## src/rtl/cpu_block_xfer_seq.sv

```systemverilog
// Block-transfer sequencer for LDM/STM and Thumb PUSH/POP/LDMIA/STMIA.
// It issues one word beat per listed register, lowest register first, then optionally pulses base writeback.
module cpu_block_xfer_seq #(
    parameter int NUM_REGS = 16,
    parameter int ADDR_W   = 32,
    parameter int IDX_W    = $clog2(NUM_REGS)
) (
    input  logic                clk,
    input  logic                reset,
    input  logic                start,
    input  logic                is_load,
    input  logic                P,
    input  logic                U,
    input  logic                S,
    input  logic                W,
    input  logic [IDX_W-1:0]    rn,
    input  logic [NUM_REGS-1:0] reg_list,
    input  logic [ADDR_W-1:0]   base,
    output logic                busy,
    output logic                mem_req,
    output logic [ADDR_W-1:0]   mem_addr,
    input  logic                mem_ack,
    output logic [IDX_W-1:0]    xfer_reg,
    output logic                xfer_first,
    output logic                xfer_last,
    output logic                force_user,
    output logic                wb_en,
    output logic [ADDR_W-1:0]   wb_value,
    output logic                done
);

    typedef enum logic [1:0] {
        IDLE = 2'd0,
        XFER = 2'd1,
        WB   = 2'd2,
        DONE = 2'd3
    } state_t;

    localparam logic [ADDR_W-1:0]   FOUR       = ADDR_W'(3'd4);
    localparam logic [ADDR_W-1:0]   ALIGN_MASK = {{(ADDR_W-2){1'b1}}, 2'b00};
    localparam logic [NUM_REGS-1:0] LIST_ONE   = NUM_REGS'(1'b1);
    localparam logic [IDX_W:0]      CNT_ONE    = (IDX_W+1)'(1'b1);

    function automatic logic [IDX_W:0] popcount(input logic [NUM_REGS-1:0] m);
        popcount = {(IDX_W+1){1'b0}};
        for (int i = 0; i < NUM_REGS; i++) begin
            popcount = popcount + {{IDX_W{1'b0}}, m[i]};
        end
    endfunction

    function automatic logic [IDX_W-1:0] lowest_idx(input logic [NUM_REGS-1:0] m);
        lowest_idx = {IDX_W{1'b0}};
        for (int i = NUM_REGS - 1; i >= 0; i--) begin
            if (m[i]) begin
                lowest_idx = IDX_W'(i);
            end
        end
    endfunction

    state_t                state_r, state_s;
    logic [NUM_REGS-1:0]   rem_r, rem_s;
    logic                  wb_take_r, wb_take_s;
    logic                  busy_s, mem_req_s, xfer_first_s, xfer_last_s;
    logic                  force_user_s, wb_en_s, done_s;
    logic [ADDR_W-1:0]     mem_addr_s, wb_value_s;
    logic [IDX_W-1:0]      xfer_reg_s;

    // An empty list moves only the top register but spans the whole register file.
    logic [NUM_REGS-1:0]   eff_list_s;
    logic [IDX_W:0]        n_eff_s;
    logic [ADDR_W-1:0]     span_s, start_addr_s, wb_calc_s;
    logic [NUM_REGS-1:0]   rem_adv_s;

    assign eff_list_s = (reg_list == {NUM_REGS{1'b0}}) ? {1'b1, {(NUM_REGS-1){1'b0}}} : reg_list;
    assign n_eff_s    = (reg_list == {NUM_REGS{1'b0}}) ? (IDX_W+1)'(NUM_REGS) : popcount(reg_list);
    assign span_s     = ADDR_W'({n_eff_s, 2'b00});
    assign wb_calc_s  = U ? (base + span_s) : (base - span_s);
    assign rem_adv_s  = rem_r & (rem_r - LIST_ONE);

    // First beat address for the four addressing modes; the lowest register is always at the lowest address.
    always_comb begin
        case ({P, U})
            2'b01:   start_addr_s = base;
            2'b11:   start_addr_s = base + FOUR;
            2'b00:   start_addr_s = base - span_s + FOUR;
            2'b10:   start_addr_s = base - span_s;
            default: start_addr_s = base;
        endcase
    end

    // Next-state and next-output logic.
    always_comb begin
        state_s      = state_r;
        rem_s        = rem_r;
        wb_take_s    = wb_take_r;
        busy_s       = busy;
        mem_req_s    = mem_req;
        mem_addr_s   = mem_addr;
        xfer_reg_s   = xfer_reg;
        xfer_first_s = xfer_first;
        xfer_last_s  = xfer_last;
        force_user_s = force_user;
        wb_value_s   = wb_value;
        wb_en_s      = 1'b0;
        done_s       = 1'b0;
        case (state_r)
            IDLE: begin
                if (start) begin
                    state_s      = XFER;
                    rem_s        = eff_list_s;
                    wb_take_s    = W & ~(is_load & reg_list[rn]);
                    busy_s       = 1'b1;
                    mem_req_s    = 1'b1;
                    mem_addr_s   = start_addr_s & ALIGN_MASK;
                    xfer_reg_s   = lowest_idx(eff_list_s);
                    xfer_first_s = 1'b1;
                    xfer_last_s  = (popcount(eff_list_s) == CNT_ONE);
                    force_user_s = S;
                    wb_value_s   = wb_calc_s;
                end else begin
                    state_s = IDLE;
                end
            end
            XFER: begin
                if (mem_ack) begin
                    if (xfer_last) begin
                        rem_s        = {NUM_REGS{1'b0}};
                        mem_req_s    = 1'b0;
                        xfer_first_s = 1'b0;
                        xfer_last_s  = 1'b0;
                        if (wb_take_r) begin
                            state_s = WB;
                            wb_en_s = 1'b1;
                        end else begin
                            state_s      = DONE;
                            done_s       = 1'b1;
                            busy_s       = 1'b0;
                            force_user_s = 1'b0;
                        end
                    end else begin
                        rem_s        = rem_adv_s;
                        mem_addr_s   = mem_addr + FOUR;
                        xfer_reg_s   = lowest_idx(rem_adv_s);
                        xfer_first_s = 1'b0;
                        xfer_last_s  = (popcount(rem_adv_s) == CNT_ONE);
                    end
                end else begin
                    state_s = XFER;
                end
            end
            WB: begin
                state_s      = DONE;
                done_s       = 1'b1;
                busy_s       = 1'b0;
                force_user_s = 1'b0;
            end
            DONE: begin
                state_s = IDLE;
            end
            default: begin
                state_s   = IDLE;
                busy_s    = 1'b0;
                mem_req_s = 1'b0;
            end
        endcase
    end

    // State and registered outputs; reset aborts any transfer in flight.
    always_ff @(posedge clk) begin
        if (reset) begin
            state_r    <= IDLE;
            rem_r      <= {NUM_REGS{1'b0}};
            wb_take_r  <= 1'b0;
            busy       <= 1'b0;
            mem_req    <= 1'b0;
            mem_addr   <= {ADDR_W{1'b0}};
            xfer_reg   <= {IDX_W{1'b0}};
            xfer_first <= 1'b0;
            xfer_last  <= 1'b0;
            force_user <= 1'b0;
            wb_en      <= 1'b0;
            wb_value   <= {ADDR_W{1'b0}};
            done       <= 1'b0;
        end else begin
            state_r    <= state_s;
            rem_r      <= rem_s;
            wb_take_r  <= wb_take_s;
            busy       <= busy_s;
            mem_req    <= mem_req_s;
            mem_addr   <= mem_addr_s;
            xfer_reg   <= xfer_reg_s;
            xfer_first <= xfer_first_s;
            xfer_last  <= xfer_last_s;
            force_user <= force_user_s;
            wb_en      <= wb_en_s;
            wb_value   <= wb_value_s;
            done       <= done_s;
        end
    end

endmodule
```

## config.mk

```make
export PLATFORM = asap7
export DESIGN_NAME = cpu_block_xfer_seq
export DESIGN_NICKNAME = d
export VERILOG_FILES = /design/src/rtl/cpu_block_xfer_seq.sv
export SDC_FILE = /design/constraint.sdc
export NUM_CORES = 1
export LEC_CHECK = 0
export BUFFER_PORTS_ARGS = -buffer_cell BUFx2_ASAP7_75t_R
export CAP_MARGIN = 5
export CORE_MARGIN = 1
export CORE_UTILIZATION = 45
export CORNER = BC
export DETAILED_ROUTE_END_ITERATION = 10
export GPL_ROUTABILITY_DRIVEN = 1
export HOLD_SLACK_MARGIN = 15.0
export PLACE_DENSITY = 0.71
export RECOVER_POWER = 25
export SLEW_MARGIN = 0
export SYNTH_ARGS = -nofsm -noshare
export SYNTH_HDL_FRONTEND = slang
export SYNTH_SLANG_ARGS = --single-unit
```

## constraint.sdc

```tcl
# times in ps, capacitances in fF
create_clock -name clk -period 2220 [get_ports clk]
set_input_delay 222 -clock clk [delete_from_list [all_inputs] [get_ports clk]]
set_output_delay 222 -clock clk [all_outputs]
set_load 0.5 [all_outputs]
```

## asap7_excerpts/config.mk

```make
# Some lines of asap7/config.mk
# The design's config.mk overrides what is set with ?=.
export DONT_USE_CELLS          = *x1p*_ASAP7* *xp*_ASAP7*
export DONT_USE_CELLS          += SDF* ICG*
export IO_PLACER_H             ?= M4
export IO_PLACER_V             ?= M5
export PLACE_DENSITY ?= 0.60
export MIN_ROUTING_LAYER       ?= M2
export MIN_CLK_ROUTING_LAYER   ?= M4
export MAX_ROUTING_LAYER       ?= M7
```

## asap7_excerpts/tech.lef

```lef
# Some lines of asap7/lef/asap7_tech_1x_201209.lef
LAYER M1
  TYPE ROUTING ;
  DIRECTION VERTICAL ;
  PITCH 0.036 ;
  WIDTH 0.018 ;
END M1
LAYER M2
  TYPE ROUTING ;
  DIRECTION HORIZONTAL ;
  WIDTH 0.018 ;
  PITCH 0.045 0.036 ;
END M2
LAYER M3
  TYPE ROUTING ;
  DIRECTION VERTICAL ;
  PITCH 0.036 ;
  WIDTH 0.018 ;
END M3
LAYER M4
  TYPE ROUTING ;
  DIRECTION HORIZONTAL ;
  PITCH 0.048 ;
  WIDTH 0.024 ;
END M4
LAYER M5
  TYPE ROUTING ;
  DIRECTION VERTICAL ;
  PITCH 0.048 ;
  WIDTH 0.024 ;
END M5
LAYER M6
  TYPE ROUTING ;
  DIRECTION HORIZONTAL ;
  PITCH 0.064 ;
  WIDTH 0.032 ;
END M6
LAYER M7
  TYPE ROUTING ;
  DIRECTION VERTICAL ;
  PITCH 0.064 ;
  WIDTH 0.032 ;
  TYPE ROUTING ;
  DIRECTION VERTICAL ;
END M7
# Some lines of asap7/lef/asap7sc7p5t_28_R_1x_220121a.lef
SITE asap7sc7p5t
  CLASS CORE ;
  SIZE 0.054 BY 0.270 ;
END asap7sc7p5t
```

## asap7_excerpts/setRC.tcl

```tcl
# Some lines of asap7/setRC.tcl
# kohm/um and fF/um, for estimates until the routed wires are extracted.
set_layer_rc -layer M2 -resistance 4.62311E-02 -capacitance 1.84542E-01
set_layer_rc -layer M3 -resistance 3.63251E-02 -capacitance 1.53955E-01
set_layer_rc -layer M4 -resistance 2.03083E-02 -capacitance 1.89434E-01
set_layer_rc -layer M5 -resistance 1.93005E-02 -capacitance 1.71593E-01
set_layer_rc -layer M6 -resistance 1.18619E-02 -capacitance 1.76146E-01
set_layer_rc -layer M7 -resistance 1.25311E-02 -capacitance 1.47030E-01
set_wire_rc -signal -resistance 3.23151E-02 -capacitance 1.73323E-01
set_wire_rc -clock -resistance 5.13971E-02 -capacitance 1.44549E-01
```

## asap7_excerpts/cells.lib

```liberty
/* Parts of the Liberty data used for synthesis and timing (excerpt, values as in the source). It
   holds, for a selection of cell families, the type with the most total area after synthesis of run
   1. It also covers part of the worst setup path after layout of run 1. Some of that path's arcs
   have their delay table, with only the index points near the path's slews and loads. Of an arc's
   conditions, only those that set its delay on the path are kept. Further tables are examples, with
   their first few index points only. Units and nominal conditions, the same in each file, are given
   once. Everything else is left out. */
/* asap7/lib/NLDM/asap7sc7p5t_AO_RVT_FF_nldm_211120.lib.gz */
library (asap7sc7p5t_AO_RVT_FF_nldm_211120) {
  delay_model : table_lookup;
  capacitive_load_unit (1,ff);
  leakage_power_unit : "1pW";
  time_unit : "1ps";
  voltage_unit : "1V";
  input_threshold_pct_fall : 50;
  input_threshold_pct_rise : 50;
  nom_temperature : 0;
  nom_voltage : 0.77;
  output_threshold_pct_fall : 50;
  output_threshold_pct_rise : 50;
  slew_lower_threshold_pct_fall : 10;
  slew_lower_threshold_pct_rise : 10;
  slew_upper_threshold_pct_fall : 90;
  slew_upper_threshold_pct_rise : 90;
  operating_conditions (PVT_0P77V_0C) {
    process : 1;
    temperature : 0;
    voltage : 0.77;
  }
  cell (AO21x1_ASAP7_75t_R) {
    area : 0.08748;
    leakage_power () {
      value : 82.0151;
    }
    pin (Y) {
      direction : output;
      function : "(A1 * A2) + (B)";
    }
    pin (A1) {
      direction : input;
      capacitance : 0.620008;
      rise_capacitance : 0.620008;
      fall_capacitance : 0.611597;
    }
    pin (A2) {
      direction : input;
      capacitance : 0.634173;
      rise_capacitance : 0.634173;
      fall_capacitance : 0.634001;
    }
    pin (B) {
      direction : input;
      capacitance : 0.634463;
      rise_capacitance : 0.626818;
      fall_capacitance : 0.634463;
    }
  }
}
/* asap7/lib/NLDM/asap7sc7p5t_INVBUF_RVT_FF_nldm_220122.lib.gz */
library (asap7sc7p5t_INVBUF_RVT_FF_nldm_211120) {
  lu_table_template (delay_template_7x7_x1) {
    variable_1 : input_net_transition;
    variable_2 : total_output_net_capacitance;
  }
  cell (BUFx2_ASAP7_75t_R) {
    area : 0.0729;
    pin (Y) {
      direction : output;
      function : "A";
      timing () {
        related_pin : "A";
        timing_sense : positive_unate;
        timing_type : combinational;
        cell_fall (delay_template_7x7_x1) {
          index_1 ("5, 10");
          index_2 ("5.76, 11.52");
          values ( \
            "19.421, 26.363", \
            "21.0313, 27.9712" \
          );
        }
      }
    }
    pin (A) {
      direction : input;
      capacitance : 0.577042;
      rise_capacitance : 0.577042;
      fall_capacitance : 0.576706;
    }
  }
}
/* asap7/lib/NLDM/asap7sc7p5t_OA_RVT_FF_nldm_211120.lib.gz */
library (asap7sc7p5t_OA_RVT_FF_nldm_211120) {
  cell (OA211x2_ASAP7_75t_R) {
    area : 0.11664;
    leakage_power () {
      value : 109.87;
    }
    pin (Y) {
      direction : output;
      function : "(A1 * B * C) + (A2 * B * C)";
    }
    pin (A1) {
      direction : input;
      capacitance : 0.541166;
      rise_capacitance : 0.536639;
      fall_capacitance : 0.541166;
    }
    pin (A2) {
      direction : input;
      capacitance : 0.570419;
      rise_capacitance : 0.570067;
      fall_capacitance : 0.570419;
    }
    pin (B) {
      direction : input;
      capacitance : 0.437017;
      rise_capacitance : 0.437017;
      fall_capacitance : 0.430291;
    }
    pin (C) {
      direction : input;
      capacitance : 0.447261;
      rise_capacitance : 0.447261;
      fall_capacitance : 0.439142;
    }
  }
}
/* asap7/lib/NLDM/asap7sc7p5t_SIMPLE_RVT_FF_nldm_211120.lib.gz */
library (asap7sc7p5t_SIMPLE_RVT_FF_nldm_250407) {
  lu_table_template (delay_template_7x7) {
    variable_1 : input_net_transition;
    variable_2 : total_output_net_capacitance;
  }
  power_lut_template (power_template_7x7) {
    variable_1 : input_transition_time;
    variable_2 : total_output_net_capacitance;
  }
  cell (AND5x1_ASAP7_75t_R) {
    area : 0.11664;
    pin (Y) {
      direction : output;
      function : "(A * B * C * D * E)";
      timing () {
        related_pin : "E";
        timing_sense : positive_unate;
        timing_type : combinational;
        cell_rise (delay_template_7x7) {
          index_1 ("5, 10, 20");
          index_2 ("5.76, 11.52");
          values ( \
            "43.2578, 59.1709", \
            "43.8972, 59.8088", \
            "44.9093, 60.8201" \
          );
        }
      }
    }
    pin (A) {
      direction : input;
      capacitance : 0.565781;
      rise_capacitance : 0.563914;
      fall_capacitance : 0.565781;
    }
    pin (B) {
      direction : input;
      capacitance : 0.521039;
      rise_capacitance : 0.521039;
      fall_capacitance : 0.510908;
    }
    pin (C) {
      direction : input;
      capacitance : 0.519626;
      rise_capacitance : 0.519626;
      fall_capacitance : 0.508592;
    }
    pin (D) {
      direction : input;
      capacitance : 0.519304;
      rise_capacitance : 0.519304;
      fall_capacitance : 0.507665;
    }
    pin (E) {
      direction : input;
      capacitance : 0.560405;
      rise_capacitance : 0.560405;
      fall_capacitance : 0.547897;
    }
  }
  cell (FAx1_ASAP7_75t_R) {
    area : 0.20412;
    pin (CON) {
      direction : output;
      function : "(!A * !B) + (!A * !CI) + (!B * !CI)";
      timing () {
        related_pin : "A";
        timing_sense : negative_unate;
        timing_type : combinational;
        when : "(B * !CI)";
        cell_rise (delay_template_7x7) {
          index_1 ("10, 20");
          index_2 ("2.88, 5.76");
          values ( \
            "26.6919, 41.5799", \
            "29.188, 44.1122" \
          );
        }
      }
    }
    pin (SN) {
      direction : output;
      function : "(A * B * !CI) + (A * !B * CI) + (!A * B * CI) + (!A * !B * !CI)";
    }
    pin (A) {
      direction : input;
      capacitance : 2.04328;
      rise_capacitance : 2.04328;
      fall_capacitance : 2.0414;
    }
    pin (B) {
      direction : input;
      capacitance : 2.24198;
      rise_capacitance : 2.23871;
      fall_capacitance : 2.24198;
    }
    pin (CI) {
      direction : input;
      capacitance : 1.65129;
      rise_capacitance : 1.64904;
      fall_capacitance : 1.65129;
    }
  }
  cell (OR2x2_ASAP7_75t_R) {
    area : 0.08748;
    pin (Y) {
      direction : output;
      function : "(A) + (B)";
      timing () {
        related_pin : "B";
        timing_sense : positive_unate;
        timing_type : combinational;
        cell_fall (delay_template_7x7) {
          index_1 ("80, 160, 320");
          index_2 ("1.44, 2.88");
          values ( \
            "31.7211, 34.3749", \
            "40.5492, 43.4688", \
            "53.1257, 56.3535" \
          );
        }
      }
    }
    pin (A) {
      direction : input;
      capacitance : 0.574119;
      rise_capacitance : 0.561511;
      fall_capacitance : 0.574119;
    }
    pin (B) {
      direction : input;
      capacitance : 0.572042;
      rise_capacitance : 0.572042;
      fall_capacitance : 0.571471;
    }
  }
  cell (XNOR2x2_ASAP7_75t_R) {
    area : 0.16038;
    cell_leakage_power : 154.365;
    leakage_power () {
      value : 154.365;
    }
    pin (Y) {
      direction : output;
      function : "(A * B) + (!A * !B)";
      timing () {
        related_pin : "B";
        timing_sense : negative_unate;
        timing_type : combinational;
        when : "!A";
        cell_fall (delay_template_7x7) {
          index_1 ("40, 80");
          index_2 ("1.44, 2.88");
          values ( \
            "30.3133, 32.8804", \
            "34.0129, 36.5606" \
          );
        }
      }
      internal_power () {
        related_pin : "B";
        rise_power (power_template_7x7) {
          index_1 ("5, 10, 20");
          index_2 ("1.44, 2.88");
          values ( \
            "1.28126, 1.30148", \
            "1.26902, 1.28803", \
            "1.2616, 1.28099" \
          );
        }
      }
    }
    pin (A) {
      direction : input;
      capacitance : 1.08224;
      rise_capacitance : 1.07583;
      fall_capacitance : 1.08224;
    }
    pin (B) {
      direction : input;
      capacitance : 1.01434;
      rise_capacitance : 1.01434;
      fall_capacitance : 0.918217;
    }
  }
}
/* asap7/lib/NLDM/asap7sc7p5t_SEQ_RVT_FF_nldm_220123.lib */
library (asap7sc7p5t_SEQ_RVT_FF_nldm_220123) {
  power_lut_template (passive_power_template_7x1) {
    variable_1 : input_transition_time;
  }
  cell (DFFHQNx1_ASAP7_75t_R) {
    area : 0.2916;
    leakage_power () {
      value : 150.698;
    }
    pin (QN) {
      direction : output;
      function : "IQN";
    }
    pin (CLK) {
      direction : input;
      capacitance : 0.52201;
      rise_capacitance : 0.517449;
      fall_capacitance : 0.52201;
      internal_power () {
        when : "(!D * !QN)";
        fall_power (passive_power_template_7x1) {
          index_1 ("5, 10, 20");
          values ( \
            "0.729938, 0.724046, 0.718802" \
          );
        }
      }
    }
    pin (D) {
      direction : input;
      capacitance : 0.62135;
      rise_capacitance : 0.62135;
      fall_capacitance : 0.619256;
    }
    ff (IQN,IQNN) {
      clocked_on : "CLK";
      next_state : "!D";
    }
  }
}
```

# [Use of the excerpt's cells after synthesis of run 1]
[synth_cells_by_type] cell="DFFHQNx1" n=92 total_area_um2=26.827
[synth_cells_by_type] cell="XNOR2x2" n=71 total_area_um2=11.387
[synth_cells_by_type] cell="AO21x1" n=130 total_area_um2=11.372
[synth_cells_by_type] cell="OA211x2" n=71 total_area_um2=8.281
[synth_cells_by_type] cell="BUFx2" n=79 total_area_um2=5.759
[synth_cells_by_type] cell="OR2x2" n=47 total_area_um2=4.112
[synth_cells_by_type] cell="FAx1" n=14 total_area_um2=2.858
[synth_cells_by_type] cell="AND5x1" n=11 total_area_um2=1.283
[synth_cells_by_type] cell="other types (44)" n=787 total_area_um2=74.722
[synth_cells_by_type] cell="all cells" n=1302 total_area_um2=146.602

# [Cell delays on the worst setup path of the routed design of run 1]
# Loads are pin plus wire capacitance. Wire resistance can move a delay away from a plain table lookup.
[layout_launch] kind="in2reg" port_arrival_ps=222.0
[layout_arcs] cell="BUFx2" arc="A -> Y" edges="fall -> fall" input_wire_delay_ps=0.1 input_slew_ps=0.2 fanout=7 output_load_fF=7.30 arc_delay_ps=19.3 t_out_ps=241.3
[layout_arcs] cell="FAx1" arc="CI -> CON" edges="fall -> rise" input_wire_delay_ps=1.0 input_slew_ps=22.6 fanout=4 output_load_fF=8.20 arc_delay_ps=57.7 t_out_ps=300.0
[layout_arcs] cell="FAx1" arc="CON -> SN" edges="rise -> fall" input_wire_delay_ps=0.0 input_slew_ps=111.0 fanout=1 output_load_fF=1.75 arc_delay_ps=26.7 t_out_ps=326.8
[layout_arcs] cell="FAx1" arc="CI -> CON" edges="fall -> rise" input_wire_delay_ps=0.1 input_slew_ps=39.0 fanout=8 output_load_fF=8.44 arc_delay_ps=64.1 t_out_ps=391.0
[layout_arcs] cell="FAx1" arc="CON -> SN" edges="rise -> fall" input_wire_delay_ps=0.0 input_slew_ps=115.1 fanout=2 output_load_fF=3.57 arc_delay_ps=38.4 t_out_ps=429.4
[layout_arcs] cell="FAx1" arc="B -> SN" edges="fall -> rise" input_wire_delay_ps=0.3 input_slew_ps=74.1 fanout=1 output_load_fF=0.83 arc_delay_ps=39.9 t_out_ps=469.6
[layout_arcs] cell="INVx1" arc="A -> Y" edges="rise -> fall" input_wire_delay_ps=0.1 input_slew_ps=33.3 fanout=1 output_load_fF=1.76 arc_delay_ps=13.1 t_out_ps=482.8
[layout_arcs] cell="FAx1" arc="CI -> CON" edges="fall -> rise" input_wire_delay_ps=0.1 input_slew_ps=16.7 fanout=5 output_load_fF=6.35 arc_delay_ps=46.4 t_out_ps=529.3
[layout_arcs] cell="FAx1" arc="CON -> SN" edges="rise -> fall" input_wire_delay_ps=0.0 input_slew_ps=88.6 fanout=5 output_load_fF=4.78 arc_delay_ps=40.9 t_out_ps=570.2
[layout_arcs] cell="OR2x2" arc="B -> Y" edges="fall -> fall" input_wire_delay_ps=0.6 input_slew_ps=97.2 fanout=1 output_load_fF=2.12 arc_delay_ps=34.9 t_out_ps=605.7
[layout_arcs] cell="FAx1" arc="A -> CON" edges="fall -> rise" input_wire_delay_ps=0.1 input_slew_ps=12.4 fanout=3 output_load_fF=3.50 arc_delay_ps=30.4 t_out_ps=636.2
[layout_arcs] cell="XNOR2x2" arc="B -> Y" edges="rise -> fall" input_wire_delay_ps=0.2 input_slew_ps=75.4 fanout=3 output_load_fF=2.57 arc_delay_ps=35.5 t_out_ps=671.9
[layout_arcs] cell="(+8 left out)"
[layout_arcs] cell="AND3x1" arc="C -> Y" edges="rise -> rise" input_wire_delay_ps=0.3 input_slew_ps=23.1 fanout=4 output_load_fF=3.53 arc_delay_ps=28.0 t_out_ps=850.6
[layout_arcs] cell="AND4x1" arc="D -> Y" edges="rise -> rise" input_wire_delay_ps=0.5 input_slew_ps=26.2 fanout=2 output_load_fF=1.47 arc_delay_ps=26.6 t_out_ps=877.7
[layout_arcs] cell="AND2x2" arc="B -> Y" edges="rise -> rise" input_wire_delay_ps=0.1 input_slew_ps=15.4 fanout=4 output_load_fF=2.92 arc_delay_ps=19.9 t_out_ps=897.7
[layout_arcs] cell="AND5x1" arc="E -> Y" edges="rise -> rise" input_wire_delay_ps=0.4 input_slew_ps=13.1 fanout=4 output_load_fF=3.57 arc_delay_ps=38.0 t_out_ps=936.0
[layout_arcs] cell="AND3x1" arc="C -> Y" edges="rise -> rise" input_wire_delay_ps=0.6 input_slew_ps=29.3 fanout=4 output_load_fF=3.71 arc_delay_ps=29.1 t_out_ps=965.7
[layout_arcs] cell="AND4x1" arc="D -> Y" edges="rise -> rise" input_wire_delay_ps=0.4 input_slew_ps=27.3 fanout=3 output_load_fF=2.39 arc_delay_ps=29.7 t_out_ps=995.8
[layout_arcs] cell="AND2x2" arc="B -> Y" edges="rise -> rise" input_wire_delay_ps=0.3 input_slew_ps=20.9 fanout=4 output_load_fF=3.57 arc_delay_ps=22.1 t_out_ps=1018.2
[layout_arcs] cell="AND4x1" arc="D -> Y" edges="rise -> rise" input_wire_delay_ps=0.7 input_slew_ps=15.4 fanout=3 output_load_fF=2.62 arc_delay_ps=29.5 t_out_ps=1048.3
[layout_arcs] cell="NAND2x1" arc="A -> Y" edges="rise -> fall" input_wire_delay_ps=0.1 input_slew_ps=23.7 fanout=1 output_load_fF=1.44 arc_delay_ps=9.8 t_out_ps=1058.3
[layout_arcs] cell="OAI21x1" arc="B -> Y" edges="fall -> rise" input_wire_delay_ps=0.1 input_slew_ps=12.1 fanout=1 output_load_fF=1.13 arc_delay_ps=6.9 t_out_ps=1065.3
[layout_arcs] cell="XOR2x2" arc="B -> Y" edges="rise -> rise" input_wire_delay_ps=0.1 input_slew_ps=34.2 fanout=1 output_load_fF=0.65 arc_delay_ps=30.0 t_out_ps=1095.4
[layout_arcs] cell="OA211x2" arc="A2 -> Y" edges="rise -> rise" input_wire_delay_ps=0.0 input_slew_ps=7.0 fanout=1 output_load_fF=0.73 arc_delay_ps=18.0 t_out_ps=1113.4
[layout_capture] t_arrival_ps=1113.5 required_ps=2263.7 slack_ps=1150.2

==> flow_metrics.tcl, run 1 <==
set metrics [dict create \
    p_switching_mw 0.141 \
    synth_top_flop_cell "DFFHQNx1" \
    setup_tns_ps 0 \
    synth_xor_area_frac 0.106 \
    final_cell_count_no_fill 1485 \
    rsz0062_at_grt "no" \
    gr-usage-all-layers 0.107 \
    placedCellCount 1469 \
    wl_m2_um 1480 \
    synth_top_cell_area_share 0.183 \
    syn_area_sq_um 147 \
    worst_pin_slew_ps 226 \
    postCtsHoldBufs 0 \
    fp.dieH_um 20.0 \
    yosysWarnings 1 \
    peakVddDrop_mv 0.633 \
    largest_reg_flops 32 \
    multi_input_area_sq_um 103 \
    synth_comb_area_leader "compound AO/OA/AOI/OAI gates" \
    drt-total-wl_um 3650 \
    rrSetupSlack_ps 1757 \
    leakagePower_nw 99.6 \
    pin_count 136 \
    area_growth_pct 5.50 \
    die_w_um 20.0 \
    p_int_mw 0.205 \
    synth_common_cells "INVx1, AO21x1, DFFHQNx1" \
    clockRootBuffer "BUFx4" \
    die-area_sq_um 402 \
    top_register "wb_value" \
    rr_endpoint "mem_addr[30]" \
    skew_ps 3.92 \
    pwr-share-comb 0.621 \
    end_kind "register" \
    hold_start "wb_value[2]" \
    seq_power_share 0.235 \
    reg_top3 "wb_value: 32 flops, mem_addr: 30 flops, rem_r: 16 flops" \
    core_sq_um 320 \
    synth_fa_ha_area_frac 0.0240 \
    ant_nets 0 \
    route.m3.wl_um 1650 \
    hp-class "reg -> reg" \
    status "completed" \
    dr.pass1.iters 4 \
    fmax_mhz 935 \
    path_common_cell "FAx1" \
    async_flop_share 0 \
    register_area_sq_um 26.8 \
    drtIter0Drc 332 \
    clkSlewWorstSetupHoldPaths_ps 27 \
    hold-worst-slack_ps 41.4 \
    dr_wl_m4_um 407 \
    cp.arrival_ps 1114 \
    numPortBuffers 133 \
    setup_viol 0 \
    overflow 0 \
    reg2reg_depth 14 \
    n_antenna_cell 0 \
    vias_per_cell 8.09 \
    post-route-period-util 0.482 \
    drive_gt1_frac 0.381 \
    synth.largest_area_cell "DFFHQNx1" \
    drc_errors 0 \
    max_stage_delay_ps 102 \
    postCtsSetupRepairBufs 0 \
    power_density_nw_per_um2 2240 \
    syn_avg_cell_area_sq_um 0.113 \
    synth.most_common_cell "INVx1" \
    ys_ff_latch 92 \
    synth_area_leaders "DFFHQNx1, XNOR2x2, AO21x1, OA211x2, INVx1" \
    cts_buffers 9 \
    routabilityCongestion 0.585 \
    crit_fanout 8 \
    critical_path_class "in -> reg" \
    synth_cell_type_count 52 \
    numClockSinks 92 \
    grt_start_max_net_pins 59 \
    synthSimpleGateAreaFrac 0.262 \
    cp-start-kind "input port" \
    fillCellCount 1729 \
    worstSkewPairLatency_ps 52 \
    max-cap-violations 0 \
    num-nets-final 1423 \
    maxSlewHeadroom 0.293 \
    htree_levels 3 \
    fp-row-count 66 \
    grt_pass1_vias 10700 \
    hold_viol_final 0 \
    initial_core_util 0.458 \
    dp_hpwl_um 2700 \
    grt_first_pass_wirelength_um 5610 \
    routed-via-count 12000 \
    drt-wirelength-per-cell_um 2.46 \
    whs_path_depth 1 \
    required_ps 2264 \
    yosysSeqAreaShare 0.183 \
    syn_inst 1302 \
    min_period_ps 1070 \
    synth_compound_area_frac 0.313 \
    netSwitchingFraction 0.408 \
    clock_path_buffers 2 \
    finalMaxSlewViolations 0 \
    post_cts_resize_count 0 \
    cts_tree "done" \
    clkPwrFrac 0.144 \
    r2r-start "mem_addr[2]" \
    cp_slowest_cell "FAx1" \
    holdPathEnd "wb_value[2]" \
]
==> routing by layer <==
metal | up-vias | global-route usage | share of wire
M1 | 4622 | - | -
M2 | 6482 | 0.273 | 0.41
M3 | 798 | 0.199 | 0.45
M4 | 106 | 0.0264 | 0.11
M5 | 0 | 0.0249 | 0.030
M6 | 0 | 0 | 0
M7 | - | 0 | 0
==> final cells by class <==
type                            count  share of cell area
Tie cell                            2            0.000566
Sequential cell                    92               0.173
Tap cell                          132              0.0249
Multi-Input combinational cell    934               0.669
Clock inverter                      4             0.00584
Timing Repair Buffer              137              0.0649
Inverter                          172              0.0501
Clock buffer                       12              0.0118
==> worst max-delay path: cells and delay by family <==
family / cells / cell delay [ps]
XOR/XNOR: 2 / 66
AO/OA/AOI/OAI: 2 / 25
buffers and inverters: 4 / 58
adder cells (fa/ha/maj): 8 / 400
AND/OR/NAND/NOR: 13 / 335
==> worst max-delay path by stage <==
stage                     start      endpoint  depth (start not counted)
floorplan           reg_list[1]  wb_value[31]                         28
global placement    reg_list[3]  wb_value[31]                         29
detailed placement  reg_list[3]  wb_value[31]                         29
CTS                 reg_list[3]  wb_value[31]                         29
global route        reg_list[3]  wb_value[31]                         29
finish              reg_list[3]  wb_value[31]                         29
==> per-stage QoR <==
| step | utilization | power, mW | area [sq um] | setup slack, ps |
|---|---|---|---|---|
| final | 0.483 | 0.347 | 155 | 1150 |
| after global placement | 0.474 | 0.296 | 152 | 1109 |
| after global routing | 0.483 | 0.358 | 155 | 1118 |
| after floorplan | - | 0.276 | 147 | 1211 |
| after detailed placement | 0.474 | 0.298 | 152 | 1094 |
| after CTS | 0.483 | 0.346 | 155 | 1155 |
==> cells in the final DEF, fill, tap and decap left out, types with 3 or more instances in the layout <==
cell,count
AND4x1,30
AND3x1,61
INVx1,169
AOI221x1,3
AO32x1,6
OAI21x1,23
XNOR2x2,71
OR2x2,47
AND3x2,3
AOI211x1,12
NOR2x1,47
XOR2x2,25
OA22x2,5
INVx8,3
AO22x1,9
NAND2x1,50
OA31x2,3
OA211x2,71
AND2x2,58
BUFx2,134
OR4x1,23
AND5x1,11
BUFx4,9
OR5x1,8
FAx1,14
OA21x2,59
OAI22x1,4
NOR3x1,6
AO31x2,3
NAND3x1,3
AOI22x1,6
AOI21x1,26
DFFHQNx1,92
OR3x1,64
AO221x1,37
BUFx3,3
AO21x1,130
MAJx2,5
==> power by group through the flow <==
stage	logic (mW)	clock network (mW)	registers, mW
after floorplan	0.194	0	0.0824
final	0.215	0.0498	0.0815
after global placement	0.213	0	0.0838
after CTS	0.214	0.0504	0.0814
after global routing	0.224	0.0522	0.0821
after detailed placement	0.214	0	0.0839
==> logic make-up after synthesis <==
kind of cell | Yosys count
xor gates and xnor gates | 97
buffers and inverters | 275
and+or+nand+nor | 415
AOI/OAI and AO/OA | 403
DFF | 92
adders and majority gates | 19
other | 1
No activity file was read; power rests on OpenSTA's default activity.
==> run 2: changes to the inputs <==
ABC_AREA = 1   (was default)
clock period = 1020 ps   (was 2220 ps; I/O delays follow)
==> run 2 against run 1 <==
  * Total power rose by 120%
  * Via count rose by 7.1%
  * Design area rose by 10%
  * Area after synthesis rose by 9.2%
  * Hold slack improved by 2.5 ps
  * Highest routed layer is now M6
  * Largest power group unchanged
  * Die area rose by 8.3%
  * Clock power rose by 57%
  * Sequential share of layout area fell by 1.6 points
  * Synthesized cell count rose by 14%
  * Clock-buffer cell count fell by 3
  * Core utilization rose by 0.51 points
==> flow_metrics.tcl, run 2 <==
set metrics [dict create \
    status "completed" \
    setup_viol 0 \
    synth_area_leaders "DFFHQNx1, NAND2x1, AOI21x1, XOR2x2, NOR2x1" \
    cp_slowest_cell "FAx1" \
    post-route-util 0.488 \
    worstSkewPairLatency_ps 53 \
    die-area_sq_um 435 \
    reg_top3 "wb_value: 32 flops, mem_addr: 30 flops, rem_r: 16 flops" \
    async_flop_share 0 \
    setup_tns_ps 0 \
    overflow 0 \
    max-cap-violations 0 \
    clock_path_buffers 2 \
    fp.dieH_um 20.9 \
    hold_viol_final 0 \
    synth_top_cell_area_share 0.168 \
    routed-via-count 12900 \
    use_m3 0.224 \
    end_kind "register" \
    gr-usage-all-layers 0.108 \
    grt_first_pass_wirelength_um 6030 \
    max_stage_delay_ps 82 \
    synth_top_flop_cell "DFFHQNx1" \
    total_power_mw 0.756 \
    synth_common_cells "INVx1, NAND2x1, NOR2x1" \
    busiest_layer "M2" \
    critical_path_class "in -> reg" \
    setup_ws_ps 103 \
    fmax_mhz 1090 \
    worst_pin_slew_ps 252 \
    yosysWarnings 1 \
    synth_cell_type_count 38 \
    crit_fanout 6 \
    layout_common_cells "INVx1, NAND2x1, NOR2x1" \
    core_sq_um 350 \
    syn_avg_cell_area_sq_um 0.108 \
    vias_per_cell 7.53 \
    grtUsagem4 0.0236 \
    grt_start_max_net_pins 56 \
    required_ps 1064 \
    n_antenna_cell 0 \
    peakVddDrop_mv 1.80 \
    htree_levels 3 \
    rsz0062_at_grt "no" \
    numClockSinks 92 \
    ys_ff_latch 92 \
    syn_inst 1484 \
    routabilityCongestion 0.592 \
    path_common_cell "FAx1" \
    synth.largest_area_cell "DFFHQNx1" \
    drt-total-wl_um 3880 \
    pin_count 136 \
    largest_reg_flops 32 \
    cp-start-kind "input port" \
    leakagePower_nw 101 \
    hold-worst-slack_ps 43.9 \
    num-nets-final 1640 \
    preCtsSetupSlack_ps 47.4 \
    post_cts_resize_count 0 \
    finalMaxSlewViolations 0 \
    hp-class "reg -> reg" \
    clockRootBuffer "BUFx4" \
    ant_nets 0 \
    drc_errors 0 \
    power_density_nw_per_um2 4430 \
    initial_core_util 0.457 \
    min_period_ps 917 \
    drtIter0Drc 173 \
    area_growth_pct 6.66 \
    syn_area_sq_um 160 \
    die_w_um 20.9 \
    top_register "wb_value" \
    cts_buffers 9 \
    critPathBufInv 8 \
    clkSlewWorstSetupHoldPaths_ps 22 \
    numPortBuffers 133 \
    dr.pass1.iters 4 \
    cp.arrival_ps 961 \
    drive_gt1_frac 0.264 \
    synth.most_common_cell "INVx1" \
    skew_ps 3.41 \
    cp_top_family "adder cells" \
    dp_hpwl_um 3030 \
    postCtsHoldBufs 0 \
    cts_tree "done" \
    fp-row-count 69 \
    yosysSeqAreaShare 0.168 \
    maxSlewHeadroom 0.214 \
    grtUsagem2 0.249 \
    final_common_cell "INVx1" \
    postCtsSetupRepairBufs 0 \
    post-route-period-util 0.899 \
    grt_pass1_vias 11800 \
    drt-wirelength-per-cell_um 2.27 \
]
[run 2: cell count changes after synthesis, sizes merged, moves of 64 or more]
cell / previous run / this run
AOI21: 26 / 120
INV: 172 / 257
NAND2: 50 / 170
NOR2: 48 / 152
OAI21: 23 / 87
XNOR2: 72 / 6
[run 2: cell type report]
cell class | instances | area [sq um]
clock buffer | 9 | 0.919
clock inverter | 6 | 0.496
fill | 1930 | 179
inverter | 257 | 11.3
multi-input combinational | 1063 | 117
sequential | 92 | 26.8
tap | 138 | 4.02
tie | 2 | 0.0875
timing repair buffer | 140 | 10.3
[run 2: cells by family after synthesis]
logic type | Yosys count | synth area share
AO/OA/AOI/OAI | 488 | 0.337
XOR/XNOR | 85 | 0.0853
AND/OR/NAND/NOR | 474 | 0.287
flip-flops | 92 | 0.168
adder cells (fa/ha/maj) | 16 | 0.0195
buffers and inverters | 328 | 0.103
other | 1 | 0.000273
[run 2: path summary, 6_finish.rpt]
check	start	to	slack [ps]	depth (start not counted)
setup / recovery	reg_list[7]	wb_value[31]	103	35
hold reg to reg	wb_value[30]	wb_value[30]	44	1
setup reg to reg	mem_addr[2]	mem_addr[26]	561	23
hold / removal	wb_value[30]	wb_value[30]	44	1
[run 2: power breakdown]
group	internal (mW)	leakage [nW]	total [mW]	switching, mW
clock	0.0249	1.04	0.0783	0.0534
sequential	0.166	14.9	0.178	0.0117
combinational	0.211	84.7	0.500	0.289
total	0.402	101	0.756	0.354
[run 2: per-stage QoR]
| stage | instances | cell area (sq um) |
|---|---|---|
| final | 1707 | 171 |
| after global routing | 1707 | 171 |
| after CTS | 1707 | 171 |
| after detailed placement | 1692 | 169 |
| after global placement | 1692 | 169 |
| after floorplan | 1485 | 160 |
[run 2: per-layer routing]
layer	wire [um]	share of wire
M2	1460	0.38
M3	1930	0.50
M4	377	0.097
M5	105	0.027
M6	1	0.00026
M7	0	0
==> run 3: changes to the inputs <==
==> constraint.sdc (replaced) <==
# times in ps, capacitances in fF
create_clock -name clk -period 1020 [get_ports clk]
set_input_delay 51 -clock clk [delete_from_list [all_inputs] [get_ports clk]]
set_output_delay 51 -clock clk [all_outputs]
set_load 0.5 [all_outputs]
==> run 3 against run 2 <==
  * Sequential share of layout area hardly changed
  * Die area stayed put
  * Clock-buffer cell count unchanged
  * Critical path type unchanged
  * Largest power group unchanged
  * Highest routed layer is now M5
==> flow_metrics.tcl, run 3 (same netlist as run 2, synthesis figures left out) <==
set metrics [dict create \
    r2r-start "state_r[1]" \
    cp.arrival_ps 907 \
    vias_per_cell 7.49 \
    fp-row-count 69 \
    drt-total-wl_um 3850 \
    numClockSinks 92 \
    required_ps 1064 \
    finalMaxSlewViolations 0 \
    grt_first_pass_wirelength_um 5960 \
    setup_viol 0 \
    clock_path_buffers 2 \
    drive_gt1_frac 0.266 \
    core_sq_um 350 \
    drtIter0Drc 215 \
    initial_core_util 0.457 \
    setup_tns_ps 0 \
    gr-usage-all-layers 0.107 \
    rrSetupSlack_ps 558 \
    post-route-period-util 0.845 \
    cp_slowest_cell "FAx1" \
    status "completed" \
    post-route-util 0.489 \
    layout_common_cells "INVx1, NAND2x1, NOR2x1" \
    cts_buffers 9 \
    leakagePower_nw 101 \
    rsz0062_at_grt "no" \
    end_kind "register" \
    hold_start "mem_ack" \
    top_register "wb_value" \
    dp_hpwl_um 3020 \
    reg2reg_depth 8 \
    hold_viol_final 0 \
    die-area_sq_um 435 \
    max_stage_delay_ps 82 \
    grt_start_max_net_pins 56 \
    hp-class "in -> reg" \
    num-nets-final 1644 \
    largest_reg_flops 32 \
    min_period_ps 862 \
    max-cap-violations 0 \
    skew_ps 3.76 \
    area_growth_pct 6.84 \
    numPortBuffers 133 \
    maxSlewHeadroom 0.221 \
    worstSkewPairLatency_ps 53 \
    fp.dieH_um 20.9 \
    rr_endpoint "mem_addr[16]" \
    crit_fanout 6 \
    die_w_um 20.9 \
    cp-start-kind "input port" \
    clkSlewWorstSetupHoldPaths_ps 21 \
    post_cts_resize_count 0 \
    final_common_cell "INVx1" \
    overflow 0 \
    path_common_cell "FAx1" \
    critical_path_class "in -> reg" \
    whs_path_depth 3 \
    peakVddDrop_mv 1.83 \
    reg_top3 "wb_value: 32 flops, mem_addr: 30 flops, rem_r: 16 flops" \
    power_density_nw_per_um2 4430 \
    cts_tree "done" \
    pin_count 136 \
    drt-wirelength-per-cell_um 2.25 \
    htree_levels 3 \
    worst_pin_slew_ps 249 \
    fmax_mhz 1160 \
    drc_errors 0 \
    holdPathEnd "state_r[0]" \
    fin_area_sq_um 171 \
    clockRootBuffer "BUFx4" \
    n_antenna_cell 0 \
    ant_nets 0 \
    routabilityCongestion 0.592 \
    routed-via-count 12800 \
    dr.pass1.iters 5 \
    grt_pass1_vias 11700 \
    placement.cell_area_sq_um 169 \
]
-- run 3: how the worst max path moves through the flow --
stage	start	end	slack, ps	cells after the start
2_1_floorplan	reg_list[7]	wb_value[31]	187	34
3_3_place_gp	reg_list[7]	wb_value[31]	113	35
3_5_place_dp	reg_list[7]	wb_value[31]	100	35
4_1_cts	reg_list[7]	wb_value[31]	159	35
5_1_grt	reg_list[7]	wb_value[31]	127	35
6_report	reg_list[7]	wb_value[31]	158	35
-- run 3: critical path, delay by kind of cell --
family                   cells  cell delay, ps
XOR/XNOR                     1              23
AO/OA/AOI/OAI                4              70
adder cells (fa/ha/maj)      8             341
buffers and inverters        8             138
AND/OR/NAND/NOR             14             276
-- run 3: per-layer routing --
layer | wire length, um | GRT usage | vias to the layer above
M7 | 0 | 0 | -
M6 | 0 | 0 | 0
M5 | 106 | 0.0249 | 0
M4 | 348 | 0.0224 | 109
M3 | 1910 | 0.222 | 706
M2 | 1480 | 0.247 | 7002
M1 | - | - | 4996
-- run 3: cell type report --
class	instances	area, sq um
Clock inverter	6	0.496
Tie cell	2	0.0875
Timing Repair Buffer	144	10.6
Sequential cell	92	26.8
Tap cell	138	4.02
Multi-Input combinational cell	1063	117
Clock buffer	9	0.919
Fill cell	1940	179
Inverter	257	11.3
-- run 3: power by group --
group | internal [mW] | switching, mW | total, mW
clock network | 0.0250 | 0.0537 | 0.0787
logic | 0.212 | 0.289 | 0.501
registers | 0.166 | 0.0118 | 0.178
total | 0.403 | 0.355 | 0.758
-- run 3: what timing repair did --
item | 4_1_cts | 5_1_grt
hold buffers | 4 | 0
hold endpoints to repair | 5 | 0
setup buffers | 0 | 0
endpoints found under the setup margin | 0 | 0
-- run 3: through the flow --
stage	worst slack [ps]	std cells	hold WS, ps	power, mW
2_1_floorplan	187	1485	39.1	0.614
3_3_place_gp	113	1692	43.0	0.679
3_5_place_dp	100	1692	43.2	0.682
4_1_cts	159	1711	17.4	0.758
5_1_grt	127	1711	18.5	0.784
6_report	158	1711	21.0	0.758
